===== config.mk =====
export PLATFORM = asap7
export DESIGN_NAME = round_arbiter
export DESIGN_NICKNAME = d
export VERILOG_FILES = /design/src/rtl/round_arbiter.sv
export SDC_FILE = /design/constraint.sdc
export NUM_CORES = 1
export LEC_CHECK = 0
export BUFFER_PORTS_ARGS = -buffer_cell BUFx2_ASAP7_75t_R
export CORE_ASPECT_RATIO = 1.1
export CORE_UTILIZATION = 47
export CORNER = BC
export DETAILED_ROUTE_END_ITERATION = 10
export GPL_TIMING_DRIVEN = 0
export PLACE_DENSITY = 0.89
export REMOVE_ABC_BUFFERS = 1
export SLEW_MARGIN = 20
export SYNTH_ARGS = -nofsm -noshare
export SYNTH_HDL_FRONTEND = slang
export SYNTH_SLANG_ARGS = --single-unit

===== constraint.sdc =====
# times in ps, capacitances in fF
create_clock -name CLK -period 380 [get_ports CLK]
set_clock_uncertainty 15 [all_clocks]
set_input_delay 19 -clock CLK [delete_from_list [all_inputs] [get_ports CLK]]
set_output_delay 19 -clock CLK [all_outputs]
set_load 2 [all_outputs]

===== src/rtl/round_arbiter.sv =====
// Round-robin arbiter that shares one 2-stage rounding unit among NREQ requesters,
// tracking each operand with a tag pipeline kept in step with the rounding unit.
module round_arbiter #(
  parameter int NREQ     = 4,
  parameter int INWIDTH  = 33,
  parameter int OUTWIDTH = 16,
  parameter int IDW      = 2
) (
  input  logic                     CLK,
  input  logic                     RESET,
  input  logic [NREQ-1:0]          REQ_VALID,
  input  logic [NREQ*INWIDTH-1:0]  REQ_DATA,
  output logic [NREQ-1:0]          REQ_READY,
  output logic                     RND_EN,
  output logic [INWIDTH-1:0]       RND_DIN,
  input  logic [OUTWIDTH-1:0]      RND_DOUT,
  input  logic                     RND_SATUR,
  output logic                     RES_VALID,
  input  logic                     RES_READY,
  output logic [IDW-1:0]           RES_ID,
  output logic [OUTWIDTH-1:0]      RES_DATA,
  output logic                     RES_SATUR,
  input  logic                     CLR_CNT,
  output logic [15:0]              SAT_CNT
);

  typedef struct packed {
    logic           valid;
    logic [IDW-1:0] id;
  } tag_t;

  tag_t           tag_s1;
  tag_t           tag_s2;
  logic [IDW-1:0] ptr;
  logic [IDW-1:0] ptr_next;
  logic [IDW-1:0] grant_idx;
  logic [IDW-1:0] hi_idx;
  logic [IDW-1:0] lo_idx;
  logic           hi_found;
  logic           any_valid;
  logic           stall;
  logic           transfer;
  logic           sat_inc;
  logic [15:0]    sat_cnt_q;

  assign stall     = tag_s2.valid & ~RES_READY;
  assign RND_EN    = ~stall;
  assign any_valid = |REQ_VALID;
  assign transfer  = any_valid & ~stall;

  // Two-window search: lowest valid index at or above ptr wins, otherwise the
  // lowest valid index overall (the wrap-around half of the rotation).
  // NOTE: every always_comb output gets a default before any branch, so no
  // path leaves a variable unassigned and no latch is inferred.
  always_comb begin
    hi_found = 1'b0;
    hi_idx   = '0;
    lo_idx   = '0;
    for (int i = NREQ - 1; i >= 0; i--) begin
      if (REQ_VALID[i]) begin
        lo_idx = IDW'(i);
        if (IDW'(i) >= ptr) begin
          hi_idx   = IDW'(i);
          hi_found = 1'b1;
        end
      end
    end
    grant_idx = hi_found ? hi_idx : lo_idx;
  end

  always_comb begin
    REQ_READY = '0;
    RND_DIN   = '0;
    for (int i = 0; i < NREQ; i++) begin
      if (IDW'(i) == grant_idx) begin
        REQ_READY[i] = transfer;
        if (any_valid) begin
          RND_DIN = REQ_DATA[i*INWIDTH +: INWIDTH];
        end
      end
    end
  end

  assign ptr_next = (grant_idx == IDW'(NREQ - 1)) ? '0 : grant_idx + 1'b1;

  // Tags advance only with RND_EN so they stay aligned with the rounding stages.
  // NOTE: state registers use non-blocking assignments so every flop samples
  // pre-edge values, independent of statement order.
  always_ff @(posedge CLK) begin
    if (RESET) begin
      tag_s1 <= '0;
      tag_s2 <= '0;
      ptr    <= '0;
    end else if (RND_EN) begin
      tag_s2 <= tag_s1;
      if (transfer) begin
        tag_s1 <= tag_t'{valid: 1'b1, id: grant_idx};
        ptr    <= ptr_next;
      end else begin
        tag_s1 <= '0;
      end
    end
  end

  assign sat_inc = tag_s2.valid & RES_READY & RND_SATUR;

  // A clear coinciding with a counted result keeps that result.
  always_ff @(posedge CLK) begin
    if (RESET) begin
      sat_cnt_q <= '0;
    end else if (CLR_CNT) begin
      sat_cnt_q <= sat_inc ? 16'd1 : 16'd0;
    end else if (sat_inc && (sat_cnt_q != 16'hFFFF)) begin
      sat_cnt_q <= sat_cnt_q + 16'd1;
    end
  end

  assign RES_VALID = tag_s2.valid;
  assign RES_ID    = tag_s2.id;
  assign RES_DATA  = RND_DOUT;
  assign RES_SATUR = RND_SATUR;
  assign SAT_CNT   = sat_cnt_q;

endmodule


==> impl_metrics.toml, run 1 <==
[route]
drc = 0
wl_per_cell_um = 2.20
drt_iter0_drc = 257
drt_first_pass_iters = 4
drtAntennaViolNets = 0
vias_per_cell = 7.51
routed-via-count = 4458
wirelength_um = 1310

[sta]
fin_crit_sh_pct = 90.9
setup_tns_ps = 0
final-setup-viol-count = 0
timing.fmax_mhz = 2900
relSlewSlack_pct = 41.4
slew_violations = 0
rsz0062_at_grt = "no"
tightest_slew_ps = 187
hold_viol = 0
period_minus_slack_ps = 345

[worst_setup_path]
critPathBufInv = 3
max_stage_delay_ps = 79
slowest_stage = "OA211x2"
cp_max_fo = 68
crit_top_cell = "BUFx3"
worstSetupEndpointType = "primary output"
crit_required_ps = 346
path_class = "reg2out"
start_kind = "flop"
crit_chain = "OA211x2 > OAI21x1 > BUFx3 > BUFx3 > AO21x1 > AO22x1 > BUFx2"
path_delay_family = "compound AO/OA/AOI/OAI gates"
crit_arrival_ps = 311

[yosys]
synth-seq-area-share_pct = 17.4
yosys.area.top_type = "OA211x2"
netlist_area_sq_um = 40.2
yosys_warnings = 1
synthCells = 365
synth-seq-cells = 24
syn_avg_cell_area_sq_um = 0.110
synthTopCellsByArea = "OA211x2, DFFHQNx1, AO21x1, AO22x1, BUFx2"
synth_top_area_share_pct = 23.8
yosys.cell_types.count = 29

[cells_and_area]
final_cell_mix = "BUFx2, OA211x2, AO21x1"
nNetsFinal = 682
final_common_cell = "BUFx2"
final-instance-count-excl-fill = 594
drive_above_1_share_pct = 61.6
n_antenna_cell = 0
syn_to_final_growth_pct = 35.0

[floorplanning]
die_area_sq_um = 127
io_pins = 231
core_sq_um = 82.7
die_w_um = 10.8
initial_core_util_pct = 48.6
std_cell_rows = 35
die_y_um = 11.7

[global_route]
grt_usage_pct = 11.9
m4_usage_pct = 11.7
m2_usage_pct = 20.6
grt_pass1_vias = 4232
grt_max_degree = 69
busiest_layer = "M3"
grt_pass1_wl_um = 1960
grtUsagem3_pct = 22.3
overflow = 0

[run_status]
outcome = "complete, no violations"

[placement]
hpwl_um = 1010
gp_congestion = 0.568
portBuffers = 198
dpl.cell_count = 580

[clock_tree]
cts.reportedPaths.clkPinSlew_ps = 32
cts-root-buf = "BUFx2"
cts_num_sinks = 24
cts_tree = "done"
cts_made_buffers = 3
clock_latency_ps = 37
ctsLongestPathBuffers = 2
h-tree-depth = 1

[min_path]
hold_path_class = "in2reg"

[power]
max-vdd-ir-drop_uv = 2060
p_leak_nw = 31.5
power.density_nw_per_um2 = 8710

[job]
drv_cap = 0
worst min-delay path: cells and delay by family:
family	cells	cell delay, ps
buf+inv	3	35
compound gates	1	15
power breakdown:
group          switching, mW  internal, mW  total [mW]
combinational          0.149         0.176       0.325
clock                 0.0304        0.0124      0.0428
sequential           0.00408         0.100       0.104
cells in the mapped netlist, drive strengths merged:
| cell type | n |
|---|---|
| AO221 | 2 |
| OR4 | 4 |
| DFFHQN | 24 |
| OR5 | 2 |
| INV | 30 |
| NOR2 | 3 |
| NAND3 | 1 |
| AND2 | 5 |
| AO22 | 33 |
| AO21 | 71 |
| AOI21 | 4 |
| XNOR2 | 4 |
| OAI21 | 10 |
| AOI22 | 1 |
| OR3 | 8 |
| AND3 | 5 |
| NAND2 | 5 |
| NOR3 | 3 |
| BUF | 56 |
| OA211 | 82 |
| OR2 | 6 |
| OAI22 | 1 |
| OA21 | 5 |
sequential cells by signal, indices dropped and copies added, names as in the netlist:
register	flops
RES_ID	2
ptr	2
SAT_CNT	16
tag_s1	3
RES_VALID	1
per-stage QoR:
step / total power [mW] / util, % / hold WS (ps) / setup WS (ps) / instance area [sq um]
2_1_floorplan: 0.319 / - / -1.27 / -19.7 / 36.0
3_3_place_gp: 0.425 / 63.5 / 17.5 / -98.8 / 52.5
3_5_place_dp: 0.431 / 64.1 / 18.0 / -31.5 / 53.0
4_1_cts: 0.472 / 65.5 / 3.92 / 12.5 / 54.1
5_1_grt: 0.489 / 65.6 / 4.38 / 20.9 / 54.3
6_report: 0.473 / 65.6 / 3.82 / 34.6 / 54.3
per-layer routing:
| layer | part of all wire [%] | wire length (um) |
|---|---|---|
| M2 | 26 | 346 |
| M3 | 44 | 579 |
| M4 | 22 | 292 |
| M7 | 0 | 0 |
| M6 | 0.99 | 13 |
| M5 | 5.7 | 74 |
timing repair:
item / CTS / global route
setup buffers: 2 / 0
cloned: 0 / 1
hold buffers: 7 / 0
pin swaps: 1 / 1
endpoints found under the hold margin: 5 / 0
setup endpoints to repair: 35 / 21
gates resized for setup: 2 / 0
path summary, 6_finish.rpt:
| check | from | end | slack (ps) | cells past startpoint |
|---|---|---|---|---|
| worst min-delay path | RESET | tag_s1[2] | 4 | 4 |
| worst max register to register | SAT_CNT[3] | SAT_CNT[12] | 106 | 5 |
| worst max-delay path | ptr[1] | RND_DIN[12] | 35 | 7 |
| worst min register to register | SAT_CNT[15] | SAT_CNT[15] | 26 | 1 |
cell families after synthesis:
logic type / after synthesis / share of synthesized area [%]
AO/OA/AOI/OAI: 209 / 56.8
AND/OR/NAND/NOR: 42 / 10.6
XOR/XNOR: 4 / 1.60
flip-flops: 24 / 17.4
buffers and inverters: 86 / 13.6
layout make-up:
| class | count | area (sq um) |
|---|---|---|
| Sequential cell | 24 | 7.00 |
| Fill cell | 424 | 28.4 |
| Clock inverter | 1 | 0.0729 |
| Inverter | 30 | 1.31 |
| Tap cell | 70 | 2.04 |
| Multi-Input combinational cell | 256 | 28.0 |
| Timing Repair Buffer | 210 | 15.6 |
| Clock buffer | 3 | 0.219 |
Note: power is estimated with default switching activity, not from simulation.
==> run 2, diff against run 1 <==
--- a/config.mk
+++ b/config.mk
@@ -5,9 +5,10 @@
 export SDC_FILE = /design/constraint.sdc
 export NUM_CORES = 1
 export LEC_CHECK = 0
+export ABC_AREA = 1
 export BUFFER_PORTS_ARGS = -buffer_cell BUFx2_ASAP7_75t_R
 export CORE_ASPECT_RATIO = 1.1
-export CORE_UTILIZATION = 47
+export CORE_UTILIZATION = 49
 export CORNER = BC
 export DETAILED_ROUTE_END_ITERATION = 10
 export GPL_TIMING_DRIVEN = 0
==> impl_metrics.toml, run 2 <==
[run_status]
outcome = "complete, no violations"

[floorplanning]
io_pins = 231
die_w_um = 11.2
std_cell_rows = 37
die_y_um = 12.1
die_area_sq_um = 136
core_sq_um = 91.7
initial_core_util_pct = 50.0

[sta]
hold_viol = 0
setup_tns_ps = 0
tightest_slew_ps = 187
fin_crit_sh_pct = 96.5
relSlewSlack_pct = 41.4
period_minus_slack_ps = 367
final-setup-viol-count = 0
timing.fmax_mhz = 2730
slew_violations = 0
rsz0062_at_grt = "no"

[cells_and_area]
final_cell_mix = "BUFx2, NAND2x1, INVx1"
fill_cells = 517
n_antenna_cell = 0
final_common_cell = "BUFx2"
nNetsFinal = 788
multi_input_area_sq_um = 32.3
largest_reg_flops = 16
drive_above_1_share_pct = 43.3
syn_to_final_growth_pct = 30.5
seqCellArea_sq_um = 7.00

[min_path]
hold_path_class = "in2reg"

[route]
routed-via-count = 4238
drc = 0
wirelength_um = 1270
drt_first_pass_iters = 3
drtAntennaViolNets = 0
dr_wl_m4_um = 277
wl_per_cell_um = 1.80
wl_m3_um = 547
vias_per_cell = 6.02
m2Wirelength_um = 349
drt_iter0_drc = 94

[worst_setup_path]
start_kind = "flop"
crit_required_ps = 346
crit_arrival_ps = 333
worstSetupEndpointType = "primary output"
path_class = "reg2out"
cp_max_fo = 34

[clock_tree]
clock_latency_ps = 37
cts_num_sinks = 24
cts.reportedPaths.clkPinSlew_ps = 31
cts_resized = 0
ctsLongestPathBuffers = 2
cts_made_buffers = 3
h-tree-depth = 1
cts-root-buf = "BUFx2"
cts_tree = "done"

[yosys]
post_synth_most_frequent_cells = "NAND2x1, INVx1, OA21x2"
synth-seq-cells = 24
synthCells = 465
synth-seq-area-share_pct = 15.3
netlist_area_sq_um = 45.8
synth_most_common_cell = "NAND2x1"
synth_top_area_share_pct = 27.1
synthTopCellsByArea = "NAND2x1, DFFHQNx1, OA21x2, AO21x1, INVx1"
synth_top_flop_cell = "DFFHQNx1"
yosys.area.top_type = "NAND2x1"
yosys.cell_types.count = 23
syn_avg_cell_area_sq_um = 0.0986
yosys_warnings = 1
synth-async-reset-ratio_pct = 0

[placement]
hpwl_um = 1090
gp_congestion = 0.600
portBuffers = 198

[power]
power.density_nw_per_um2 = 7380
p_total_mw = 0.441
max-vdd-ir-drop_uv = 2400
p_leak_nw = 37.8

[global_route]
grt_usage_pct = 11.2
grt_pass1_wl_um = 1990
grt_max_degree = 35
grt_pass1_vias = 4409
overflow = 0

[job]
drv_cap = 0
run 2: cell types whose count changed after synthesis, sizes merged, moves of 24 or more:
cell and change:
OA211 -81, INV +47, AO22 -33, NAND2 +139, NOR2 +24, OA21 +40
AO21 -33
run 2: cell type report:
cell class / instances / area share (%)
Clock buffer: 4 / 0.560
Inverter: 77 / 5.73
Multi-Input combinational cell: 324 / 53.9
Sequential cell: 24 / 11.7
Tap cell: 74 / 3.61
Timing Repair Buffer: 201 / 24.5
run 2: layer usage:
metal / track usage, % / up-vias / share of wire (%)
M4: 11.7 / 92 / 22
M1: - / 1752 / -
M7: 0 / - / 0
M3: 21.1 / 349 / 43
M2: 18.6 / 2023 / 27
M6: 1.88 / 0 / 1.6
M5: 3.16 / 22 / 5.9
run 2: worst paths after layout:
| path | from | endpoint | slack, ps | cells after the start |
|---|---|---|---|---|
| worst max-delay path | ptr[1] | RND_DIN[4] | 13 | 7 |
| worst min-delay path | RESET | ptr[1] | 2 | 4 |
| worst max register to register | ptr[1] | ptr[1] | 99 | 5 |
| worst min register to register | SAT_CNT[9] | SAT_CNT[9] | 24 | 1 |
run 2: where the power goes:
| part | leakage [nW] | internal [mW] | total, mW | switching [mW] |
|---|---|---|---|---|
| logic | 33.7 | 0.137 | 0.292 | 0.155 |
| clock network | 0.217 | 0.0171 | 0.0468 | 0.0296 |
| registers | 3.92 | 0.0997 | 0.103 | 0.00312 |
run 2: cells by family after synthesis:
family | Yosys count | share of synthesized area (%)
buffers and inverters | 117 | 14.3
flip-flops | 24 | 15.3
AO/OA/AOI/OAI | 128 | 28.9
AND/OR/NAND/NOR | 195 | 41.1
XOR/XNOR | 1 | 0.350
run 2: through the flow:
stage / instances / instance area [sq um] / hold WS [ps] / utilization (%) / setup slack, ps
global route: 704 / 59.8 / 1.44 / 65.2 / 4.35
floorplan: 425 / 42.7 / -1.27 / - / 107
CTS: 704 / 59.8 / 0.940 / 65.2 / 16.9
finish: 704 / 59.8 / 2.13 / 65.2 / 13.4
detailed placement: 697 / 59.3 / 23.1 / 64.6 / 61.6
global placement: 697 / 59.3 / 23.1 / 64.6 / 66.0
run 2: repair_timing:
| item | CTS | global route |
|---|---|---|
| hold buffers | 3 | 0 |
| setup buffers | 0 | 0 |
| endpoints found under the hold margin | 9 | 0 |
run 2: worst max-delay path, stage by stage, from the launching register on:
cell and delay [ps]:
DFFHQNx1 57, AND3x1 28, AOI21x1 8, AO21x1 39, NAND2x1 94, OA21x2 35
NAND2x1 9, BUFx2 17
